**src/rtl/post_cipher_ser_if.sv**
```systemverilog
// post_cipher_ser_if: cipher-block input, last-block request and serial output stream of post_cipher_ser
interface post_cipher_ser_if #(
  parameter int BLOCK_W = 64,
  parameter int OUT_W   = 1
);
  logic [BLOCK_W-1:0]        cipher_in;
  logic                      cipher_wr;
  logic                      cipher_busy;
  logic                      cipher_full;
  logic                      overflow;
  logic [BLOCK_W-1:0]        last_in;
  logic [$clog2(BLOCK_W):0]  last_cnt;
  logic                      last_filled;
  logic                      last_ack;
  logic [OUT_W-1:0]          sign_out;
  logic                      sign_en;
  logic                      sign_ready;
  logic [$clog2(OUT_W):0]    sign_lanes;
  logic                      sign_last;
  modport master (
    output cipher_in, cipher_wr, cipher_busy, last_in, last_cnt, last_filled, sign_ready,
    input  cipher_full, overflow, last_ack, sign_out, sign_en, sign_lanes, sign_last
  );
  modport slave (
    input  cipher_in, cipher_wr, cipher_busy, last_in, last_cnt, last_filled, sign_ready,
    output cipher_full, overflow, last_ack, sign_out, sign_en, sign_lanes, sign_last
  );
endinterface

```
**src/rtl/post_cipher_ser.sv**
```systemverilog
// post_cipher_ser: buffers cipher blocks in a FIFO and serializes them OUT_W bits per beat, then one variable-length last block
module post_cipher_ser #(
  parameter int BLOCK_W    = 64,
  parameter int OUT_W      = 1,
  parameter int FIFO_DEPTH = 2,
  parameter bit MSB_FIRST  = 1'b1
) (
  input  logic clk,
  input  logic rst,
  input  logic clk_en,
  post_cipher_ser_if.slave bus
);
  localparam int NB = BLOCK_W / OUT_W;
  localparam int AW = FIFO_DEPTH > 1 ? $clog2(FIFO_DEPTH) : 1;
  localparam int CW = $clog2(FIFO_DEPTH + 1);
  localparam int BW = $clog2(BLOCK_W) + 1;
  localparam int LW = $clog2(OUT_W) + 1;
  localparam int SH = $clog2(OUT_W);
  typedef enum logic [1:0] {IDLE, SHIFT_C, SHIFT_L} state_t;
  state_t             state_q, state_d;
  logic [BLOCK_W-1:0] mem_q [FIFO_DEPTH];
  logic [AW-1:0]      wp_q, rp_q;
  logic [CW-1:0]      cnt_q;
  logic [BLOCK_W-1:0] shreg_q, shreg_d;
  logic [BW-1:0]      beats_q, beats_d;
  logic [LW-1:0]      lanes_q, lanes_d;
  logic               ack_q, ack_d, ovf_q;
  logic               full, empty, push, pop, fin;
  logic [BLOCK_W-1:0] one, last_ld, shifted;
  logic [BW-1:0]      last_beats;
  logic [LW-1:0]      last_lanes;
  function automatic logic [AW-1:0] inc(input logic [AW-1:0] p);
    return (p == AW'(FIFO_DEPTH - 1)) ? '0 : p + 1'b1;
  endfunction
  assign full  = cnt_q == CW'(FIFO_DEPTH);
  assign empty = cnt_q == '0;
  // full is judged before any pop of the same edge, so a push into a full FIFO is always dropped
  assign push  = clk_en && bus.cipher_wr && !full;
  assign fin   = beats_q == BW'(1);
  assign one   = BLOCK_W'(1);
  // the last block is masked to last_cnt bits so unused lanes of its final beat read 0
  assign last_ld = MSB_FIRST ? bus.last_in << (BW'(BLOCK_W) - bus.last_cnt)
                             : bus.last_in & ((one << bus.last_cnt) - one);
  assign last_beats = (bus.last_cnt + BW'(OUT_W - 1)) >> SH;
  assign last_lanes = LW'(bus.last_cnt - ((last_beats - BW'(1)) << SH));
  assign shifted = MSB_FIRST ? shreg_q << OUT_W : shreg_q >> OUT_W;
  always_ff @(posedge clk) begin
    if (push) mem_q[wp_q] <= bus.cipher_in;
  end
  always_ff @(posedge clk or posedge rst) begin
    if (rst) begin
      wp_q    <= '0;
      rp_q    <= '0;
      cnt_q   <= '0;
      ovf_q   <= 1'b0;
      state_q <= IDLE;
      shreg_q <= '0;
      beats_q <= '0;
      lanes_q <= '0;
      ack_q   <= 1'b0;
    end else begin
      if (push) wp_q <= inc(wp_q);
      if (pop) rp_q <= inc(rp_q);
      cnt_q   <= cnt_q + CW'(push) - CW'(pop);
      if (clk_en && bus.cipher_wr && full) ovf_q <= 1'b1;
      state_q <= state_d;
      shreg_q <= shreg_d;
      beats_q <= beats_d;
      lanes_q <= lanes_d;
      ack_q   <= ack_d;
    end
  end
  always_comb begin
    state_d = state_q;
    shreg_d = shreg_q;
    beats_d = beats_q;
    lanes_d = lanes_q;
    ack_d   = clk_en ? 1'b0 : ack_q;
    pop     = 1'b0;
    if (clk_en) begin
      if (state_q == IDLE) begin
        if (!empty) begin
          pop     = 1'b1;
          shreg_d = mem_q[rp_q];
          beats_d = BW'(NB);
          state_d = SHIFT_C;
        end else if (!bus.cipher_busy && bus.last_filled && !ack_q) begin
          ack_d = 1'b1;
          if (bus.last_cnt != '0) begin
            shreg_d = last_ld;
            beats_d = last_beats;
            lanes_d = last_lanes;
            state_d = SHIFT_L;
          end
        end
      end else if (bus.sign_ready) begin
        if (!fin) begin
          shreg_d = shifted;
          beats_d = beats_q - BW'(1);
        end else if (state_q == SHIFT_C && !empty) begin
          pop     = 1'b1;
          shreg_d = mem_q[rp_q];
          beats_d = BW'(NB);
        end else begin
          state_d = IDLE;
        end
      end
    end
  end
  assign bus.sign_en     = state_q != IDLE;
  assign bus.sign_last   = state_q == SHIFT_L && fin;
  assign bus.sign_lanes  = !bus.sign_en ? '0 : bus.sign_last ? lanes_q : LW'(OUT_W);
  assign bus.sign_out    = !bus.sign_en ? '0 : MSB_FIRST ? shreg_q[BLOCK_W-1 -: OUT_W] : shreg_q[OUT_W-1:0];
  assign bus.cipher_full = full;
  assign bus.overflow    = ovf_q;
  assign bus.last_ack    = ack_q;
endmodule

```
**src/flat_wrapper.sv**
```systemverilog
// flat-port wrapper written by rule: the top's interface ports become plain ports
module post_cipher_ser_flat 
#(
  parameter int BLOCK_W    = 64,
  parameter int OUT_W      = 1,
  parameter int FIFO_DEPTH = 2,
  parameter bit MSB_FIRST  = 1'b1
)
  (clk, rst, clk_en, bus_cipher_in, bus_cipher_wr, bus_cipher_busy, bus_last_in, bus_last_cnt, bus_last_filled, bus_sign_ready, bus_cipher_full, bus_overflow, bus_last_ack, bus_sign_out, bus_sign_en, bus_sign_lanes, bus_sign_last);
  post_cipher_ser_if #(.BLOCK_W(BLOCK_W), .OUT_W(OUT_W)) bus_i ();
  input  logic clk;
  input  logic rst;
  input  logic clk_en;
  input wire logic [$bits(bus_i.cipher_in)-1:0] bus_cipher_in;
  input wire logic [$bits(bus_i.cipher_wr)-1:0] bus_cipher_wr;
  input wire logic [$bits(bus_i.cipher_busy)-1:0] bus_cipher_busy;
  input wire logic [$bits(bus_i.last_in)-1:0] bus_last_in;
  input wire logic [$bits(bus_i.last_cnt)-1:0] bus_last_cnt;
  input wire logic [$bits(bus_i.last_filled)-1:0] bus_last_filled;
  input wire logic [$bits(bus_i.sign_ready)-1:0] bus_sign_ready;
  output wire logic [$bits(bus_i.cipher_full)-1:0] bus_cipher_full;
  output wire logic [$bits(bus_i.overflow)-1:0] bus_overflow;
  output wire logic [$bits(bus_i.last_ack)-1:0] bus_last_ack;
  output wire logic [$bits(bus_i.sign_out)-1:0] bus_sign_out;
  output wire logic [$bits(bus_i.sign_en)-1:0] bus_sign_en;
  output wire logic [$bits(bus_i.sign_lanes)-1:0] bus_sign_lanes;
  output wire logic [$bits(bus_i.sign_last)-1:0] bus_sign_last;
  assign bus_i.cipher_in = bus_cipher_in;
  assign bus_i.cipher_wr = bus_cipher_wr;
  assign bus_i.cipher_busy = bus_cipher_busy;
  assign bus_i.last_in = bus_last_in;
  assign bus_i.last_cnt = bus_last_cnt;
  assign bus_i.last_filled = bus_last_filled;
  assign bus_i.sign_ready = bus_sign_ready;
  assign bus_cipher_full = bus_i.cipher_full;
  assign bus_overflow = bus_i.overflow;
  assign bus_last_ack = bus_i.last_ack;
  assign bus_sign_out = bus_i.sign_out;
  assign bus_sign_en = bus_i.sign_en;
  assign bus_sign_lanes = bus_i.sign_lanes;
  assign bus_sign_last = bus_i.sign_last;
  post_cipher_ser #(.BLOCK_W(BLOCK_W), .OUT_W(OUT_W), .FIFO_DEPTH(FIFO_DEPTH), .MSB_FIRST(MSB_FIRST)) u_core (.clk(clk), .rst(rst), .clk_en(clk_en), .bus(bus_i));
endmodule
```
**config.mk**
```make
export PLATFORM = asap7
export DESIGN_NAME = post_cipher_ser_flat
export DESIGN_NICKNAME = d
export VERILOG_FILES = /design/src/rtl/post_cipher_ser_if.sv /design/src/rtl/post_cipher_ser.sv /design/src/flat_wrapper.sv
export SDC_FILE = /design/constraint.sdc
export NUM_CORES = 1
export LEC_CHECK = 0
export ABC_AREA = 1
export ABC_CLOCK_PERIOD_IN_PS = 730
export BUFFER_PORTS_ARGS = -buffer_cell BUFx2_ASAP7_75t_R
export CORE_MARGIN = 1.5
export CORE_UTILIZATION = 54
export CORNER = BC
export DETAILED_ROUTE_END_ITERATION = 7
export GPL_TIMING_DRIVEN = 0
export PLACE_DENSITY_LB_ADDON = 0.15
export SETUP_SLACK_MARGIN = 2.0
export SYNTH_ARGS = -nofsm -noshare
export SYNTH_HDL_FRONTEND = slang
export SYNTH_SLANG_ARGS = --single-unit
```
**constraint.sdc**
```tcl
# times in ps, capacitances in fF
create_clock -name clk -period 730 [get_ports clk]
set_input_delay 0 -clock clk [delete_from_list [all_inputs] [get_ports clk]]
set_output_delay 0 -clock clk [all_outputs]
set_load 2 [all_outputs]
```
==> impl_metrics.csv, run 1 <==
group,metric,value,unit
timing,setup_slack,441,ps
worst_setup_path,crit_buf_inv,3,
synth,syn_inst,2005,
worst_setup_path,crit_type,"reg2reg",
detailed_routing,ant_nets,0,
worst_hold_path,hold_path_class,"in2reg",
cts,cts_setup_buffers,0,
synth,synth_cell_types,39,
timing,whs,-0.0528,ps
worst_setup_path,crit_path_start,"u_core.beats_q[1]",
cts,clock_latency,73,ps
timing,finalSetupTns,0,ps
placed_design,gp_congestion,0.625,
placed_design,hpwl,5.57,mm
status,outcome,"finished with violations",
detailed_routing,dr.pass1.iters,4,
synth,async_flop_share,38.5,%
detailed_routing,num_vias,21700,
timing,rsz0062_at_grt,"no",
global_route,overflow,0,
placed_design,postPlaceCellArea,260,um2
synth,yosysMostFrequentCell,"NOR2x1",
global_route,grt_max_degree,34,
worst_setup_path,r2r_slack,441,ps
worst_setup_path,r2r-start,"u_core.beats_q[1]",
cts,cts.sinks,208,
worst_setup_path,end_kind,"flip-flop",
timing,finalClockSkew,5.51,ps
synth,yosys_warnings,1,
global_route,first_global_vias,20100,
timing,setup-violations-final,0,
worst_setup_path,path_cells,"INVx1, NOR2x1, AND2x2, NAND2x1, NAND2x2, BUFx2, BUFx2, OAI22x1, AOI21x1, AOI21x1",
synth,yosysTopAreaCell,"DFFHQNx1",
timing,fin_crit,289,ps
cts,clkTransAtPathRegs,13,ps
global_route,track_usage,15.3,%
cts,cts_tree,"done",
cts,h-tree-depth,1,
worst_setup_path,cp_max_fo,10,
cells_and_area,num_antenna_cells,0,
global_route,grt_pass1_wl,11.4,mm
floorplanning,core_area,438,um2
cts,ctsResizeCount,0,
floorplanning,pin_count,149,
synth,synth_area_leaders,"DFFHQNx1 16%, DFFASRHQNx1 13%, AOI21x1 12%",
synth,syn-mean-instance-area,0.120,um2
cells_and_area,multi_input_area,157,um2
synth,synth_seq_cells,208,
status,violations,"hold timing",
detailed_routing,wirelength,7.52,mm
power_and_ir_drop,p_per_area,10000,mW/mm2
worst_setup_path,cp_slowest_cell,"DFFASRHQNx1",
worst_setup_path,slowest_delay,50,ps
cells_and_area,regArea,67.7,um2
detailed_routing,viasPerCell,7.45,
cells_and_area,area.growth.synth_to_final,25.1,%
placed_design,io_buffers,147,
power_and_ir_drop,p_leak,170,nW
worst_hold_path,hold_start,"bus_last_in[59]",
worst_setup_path,required,787,ps
worst_setup_path,start_kind,"flip-flop",
timing,hold_viol_final,1,
cells_and_area,drive_gt1_share,37.0,%
synth,seq_area_frac_synth,28.1,%
flow_run,maxCapViolCount,0,
worst_setup_path,critical-path-top-delay-family,"buffers and inverters",
cts,cts-root-buf,"BUFx4",
cts,cts_buffers,24,
floorplanning,fp.dieW,24.1,um
worst_setup_path,cp.arrival,346,ps
synth,synthFlopType,"DFFHQNx1",
cells_and_area,fillers,2317,
cells_and_area,finalNetCount,2888,
synth,syn_area,240,um2
floorplanning,start_util,54.9,%
floorplanning,die-area,581,um2
placed_design,place_ws,452,ps
detailed_routing,wire_per_inst,2.58,um
timing,fin_crit_sh,39.6,%
timing,clock.fmax,3460,MHz
power_and_ir_drop,ir_drop,5630,uV
detailed_routing,drtIter0Drc,376,
timing,slew_violations,0,
timing,max_slew_margin,79.3,%
floorplanning,die_h,24.1,um
synth,synthTopCellsByCount,"328 x NOR2x1, 257 x AOI21x1, 236 x NAND2x1",
floorplanning,rows,77,
timing,worstMarginPinSlew,66.2,ps
synth,synth_top_area_share,15.5,%
power_and_ir_drop,p_total,3.02,mW
detailed_routing,drc,0,
cells_and_area,final_area,301,um2
cts,cts_max_path_buffers,3,
-- per-stage QoR --
| step | utilization [%] | std cells |
|---|---|---|
| floorplan | - | 2084 |
| global placement | 59.2 | 2385 |
| detailed placement | 59.3 | 2387 |
| CTS | 68.7 | 2915 |
| global route | 68.7 | 2916 |
| finish | 68.7 | 2916 |
-- what timing repair did --
item	in CTS	in global routing
hold buffers	486	1
setup endpoints to repair	0	0
endpoints found under the hold margin	228	1
-- final timing paths --
| kind | endpoint | depth (start not counted) |
|---|---|---|
| min in group asynchronous | u_core.cnt_q[1] | 8 |
| worst max register to register | u_core.shreg_q[16] | 10 |
| max in group asynchronous | u_core.shreg_q[60] | 10 |
| worst min-delay path | u_core.shreg_q[59] | 8 |
| worst max-delay path | u_core.shreg_q[16] | 10 |
| worst min register to register | u_core.shreg_q[14] | 1 |
-- tightest hold or removal path, cell delays in order --
cell and delay, ps:
BUFx2 12, OAI21x1 10, OR2x2 15, AOI21x1 8
OAI21x1 10, AOI21x1 11, AOI21x1 11, AOI21x1 7
-- report_power, final --
part / switching, mW / total, mW / internal [mW]
clock: 0.158 / 0.335 / 0.176
sequential: 0.165 / 0.960 / 0.795
combinational: 0.930 / 1.73 / 0.795
-- logic make-up (layout without fill, tap and decap cells) --
kind of cell           count (synthesis)  after routing  synth area share, %
AND/OR/NAND/NOR                      764            764                 28.6
buffers and inverters                235            913                 6.37
other                                  1             80               0.0182
AO/OA/AOI/OAI                        785            785                 36.0
XOR/XNOR                              12             12                0.801
flip-flops                           208            208                 28.1
-- sequential cells by signal, summed over array words and instances (netlist names) --
register,cells
u_core.bus.overflow,1
u_core.lanes_q,1
u_core.bus.last_ack,1
u_core.wp_q,1
u_core.rp_q,1
u_core.mem_q,128
u_core.beats_q,7
u_core.state_q,2
u_core.cnt_q,2
u_core.shreg_q,64
-- cell usage in the layout, fill, tap and decap left out, types with 2 or more instances in the layout --
| cell type | n |
|---|---|
| AND2x4 | 2 |
| OA22x2 | 7 |
| BUFx8 | 22 |
| OAI21x1 | 222 |
| OR2x2 | 7 |
| NAND3x1 | 16 |
| AND2x2 | 136 |
| XNOR2x2 | 5 |
| DFFASRHQNx1 | 80 |
| BUFx2 | 769 |
| NOR3x1 | 3 |
| BUFx4f | 4 |
| AOI21x1 | 257 |
| TIEHIx1 | 80 |
| OA21x2 | 22 |
| AND4x1 | 3 |
| NAND2x1 | 236 |
| AOI22x1 | 3 |
| AOI211x1 | 2 |
| BUFx3 | 17 |
| NAND2x2 | 3 |
| AO21x1 | 220 |
| INVx5 | 2 |
| XOR2x2 | 7 |
| INVx2 | 4 |
| AO22x1 | 3 |
| DFFHQNx1 | 128 |
| OAI22x1 | 47 |
| OR3x1 | 10 |
| AND3x1 | 17 |
| BUFx4 | 4 |
| NOR2x1 | 328 |
| BUFx16f | 2 |
| INVx1 | 84 |
-- area by class of cell --
class	count	share of cell area, %
Tie cell	80	1.16
Buffer	148	3.79
Sequential cell	208	22.5
Inverter	87	1.31
Clock inverter	5	0.111
Clock buffer	37	1.73
Tap cell	154	1.49
Multi-Input combinational cell	1561	52.3
Timing Repair Buffer	636	15.6
-- per-layer routing --
metal	vias up	global-route usage, %	wire (um)
M7	-	0	0
M6	0	0	0
M5	0	3.76	288
M4	197	2.69	842
M3	1680	34.3	3960
M2	11800	33.0	2430
M1	8099	-	-
No activity file was read; power rests on OpenSTA's default activity.
==> inputs of run 2 (changes only) <==
--- a/config.mk
+++ b/config.mk
@@ -6,7 +6,7 @@
 export NUM_CORES = 1
 export LEC_CHECK = 0
 export ABC_AREA = 1
-export ABC_CLOCK_PERIOD_IN_PS = 730
+export ABC_CLOCK_PERIOD_IN_PS = 280
 export BUFFER_PORTS_ARGS = -buffer_cell BUFx2_ASAP7_75t_R
 export CORE_MARGIN = 1.5
 export CORE_UTILIZATION = 54
==> constraint.sdc (replaced) <==
# times in ps, capacitances in fF
create_clock -name clk -period 280 [get_ports clk]
set_input_delay 0 -clock clk [delete_from_list [all_inputs] [get_ports clk]]
set_output_delay 0 -clock clk [all_outputs]
set_load 2 [all_outputs]
==> run 2 against run 1 <==
The flow now finishes without violations. Via count is 0.21% higher. Count of clock-buffer cells in the layout stayed put. Power grew to 2.6 times the previous value. Global-route usage hardly changed. Hold slack better by 0.86 ps. Cell area is 0.15% higher. Die area stayed put. First-iteration DRC count is 1.3% higher. Flip-flop and latch count stayed put. Combinational power grew to 2.6 times the previous value. Clock skew is 0.36 ps higher. Utilization is 0.10 points higher.
==> impl_metrics.csv, run 2 (same netlist as run 1, synthesis figures left out) <==
group,metric,value,unit
timing,fin_crit_sh,97.3,%
cts,clock_latency,74,ps
cts,h-tree-depth,1,
placed_design,hpwl,5.57,mm
placed_design,io_buffers,147,
detailed_routing,drc,0,
worst_hold_path,hold_path_class,"in2reg",
worst_setup_path,crit_buf_inv,3,
worst_setup_path,critical-path-top-delay-family,"simple AND/OR/NAND/NOR gates",
worst_setup_path,crit_top_cell,"AOI21x1",
timing,max_slew_margin,77.0,%
cells_and_area,final_common_cell,"BUFx2",
cts,cts_tree,"done",
timing,clock.fmax,3670,MHz
cts,cts_max_path_buffers,3,
placed_design,gp_congestion,0.625,
worst_setup_path,cp.arrival,328,ps
worst_setup_path,reg2regPathDepth,12,
cells_and_area,final_area,301,um2
worst_setup_path,cp_max_fo,10,
floorplanning,fp.dieW,24.1,um
cts,cts-root-buf,"BUFx4",
floorplanning,rows,77,
worst_setup_path,r2r_slack,7,ps
worst_setup_path,end_kind,"flip-flop",
cts,cts_buffers,24,
global_route,grt_max_degree,34,
worst_setup_path,r2r-start,"u_core.beats_q[1]",
timing,finalSetupTns,0,ps
timing,worstMarginPinSlew,73.6,ps
detailed_routing,wl_m4,795,um
timing,hold_viol_final,0,
detailed_routing,drtIter0Drc,381,
cells_and_area,finalNetCount,2891,
floorplanning,pin_count,149,
worst_setup_path,crit_type,"reg2reg",
global_route,overflow,0,
global_route,track_usage,15.3,%
cts,clkTransAtPathRegs,13,ps
cells_and_area,regMostFlops,"u_core.mem_q",
worst_hold_path,hold_start,"bus_last_in[59]",
flow_run,maxCapViolCount,0,
cells_and_area,multi_input_area,158,um2
worst_setup_path,slowest_delay,50,ps
timing,finalClockSkew,5.88,ps
floorplanning,core_area,438,um2
detailed_routing,viasPerCell,7.46,
worst_setup_path,required,335,ps
cells_and_area,fillers,2326,
cells_and_area,final_util,68.8,%
worst_setup_path,start_kind,"flip-flop",
floorplanning,die_h,24.1,um
placed_design,postPlaceCellArea,260,um2
placed_design,placedCellCount,2387,
cells_and_area,final_cell_count_no_fill,2919,
power_and_ir_drop,p_per_area,26200,mW/mm2
cells_and_area,area.growth.synth_to_final,25.3,%
cells_and_area,regArea,67.7,um2
detailed_routing,wl_m3,3.97,mm
timing,setup-violations-final,0,
cells_and_area,largest_registers,"u_core.mem_q (128), u_core.shreg_q (64), u_core.beats_q (7)",
status,outcome,"complete, no violations",
cells_and_area,num_antenna_cells,0,
worst_setup_path,cp_slowest_cell,"DFFASRHQNx1",
floorplanning,start_util,54.9,%
timing,fin_crit,273,ps
worst_hold_path,whs_path_depth,8,
power_and_ir_drop,p_leak,171,nW
detailed_routing,wire_per_inst,2.58,um
cells_and_area,drive_gt1_share,37.1,%
detailed_routing,wl_m2,2.45,mm
global_route,grt_pass1_wl,11.4,mm
detailed_routing,wirelength,7.52,mm
timing,rsz0062_at_grt,"no",
detailed_routing,ant_nets,0,
worst_setup_path,timing.rr.end,"u_core.shreg_q[60]",
worst_setup_path,path_cells,"INVx1, NOR2x1, AND2x2, NAND2x1, NAND2x2, NAND2x2, INVx2, BUFx3, AOI21x1, NAND2x1, AOI21x1, AOI21x1",
cells_and_area,largest_reg_flops,128,
cells_and_area,layout_common_cells,"766 x BUFx2, 327 x NOR2x1, 257 x AOI21x1, 235 x NAND2x1, 222 x OAI21x1",
worst_hold_path,min_delay_worst_endpoint,"u_core.shreg_q[59]",
global_route,first_global_vias,20100,
cts,cts.sinks,208,
timing,slew_violations,0,
power_and_ir_drop,ir_drop,14700,uV
power_and_ir_drop,p_total,7.90,mW
detailed_routing,dr.pass1.iters,4,
floorplanning,die-area,581,um2
detailed_routing,num_vias,21800,
==> run 2: worst max-delay path by stage <==
stage,startpoint,to,slack [ps],cells after the start
floorplan,u_core.beats_q[1],u_core.shreg_q[16],34,10
global placement,u_core.beats_q[1],u_core.shreg_q[16],5,10
detailed placement,u_core.beats_q[1],u_core.shreg_q[19],2,10
CTS,u_core.beats_q[1],u_core.shreg_q[19],5,10
global route,u_core.beats_q[1],u_core.shreg_q[58],2,12
finish,u_core.beats_q[1],u_core.shreg_q[60],7,12
==> run 2: final cells by class <==
class / count / share of cell area [%]
Sequential cell: 208 / 22.5
Inverter: 87 / 1.31
Multi-Input combinational cell: 1561 / 52.3
Tie cell: 80 / 1.16
Buffer: 148 / 3.80
Clock buffer: 37 / 1.72
Tap cell: 154 / 1.49
Clock inverter: 5 / 0.111
Timing Repair Buffer: 639 / 15.6
==> run 2: power by group <==
part	internal [mW]	switching, mW
registers	2.07	0.430
clock network	0.459	0.413
logic	2.09	2.44
total	4.62	3.28
==> run 2: through the flow <==
stage | setup WS (ps) | hold slack [ps]
2_1_floorplan | 33.9 | 3.58
3_3_place_gp | 5.29 | 16.5
3_5_place_dp | 2.17 | 15.0
4_1_cts | 5.28 | 0.00516
5_1_grt | 2.23 | 0.132
6_report | 7.42 | 0.809
==> run 2: worst register-to-register path: stages, from the launching register on <==
cell	delay, ps
DFFASRHQNx1	50
INVx1	15
NOR2x1	14
AND2x2	17
NAND2x1	13
NAND2x2	25
NAND2x2	21
INVx2	20
BUFx3	28
AOI21x1	17
NAND2x1	13
AOI21x1	10
AOI21x1	10
==> run 2: repair_timing <==
item	CTS	global route
setup buffers	0	3
endpoints found under the setup margin	34	28
pin swaps	0	1
resized for setup	5	1
hold endpoints to repair	228	1
hold buffers	486	1
==> run 2: routing by layer <==
metal / vias up / share of wire [%] / global-route usage, %
M5: 2 / 4.0 / 3.81
M1: 8105 / - / -
M4: 215 / 11 / 2.69
M6: 2 / 0 / 0
M7: - / 0.013 / 0
M2: 11900 / 33 / 33.0
M3: 1586 / 53 / 34.3
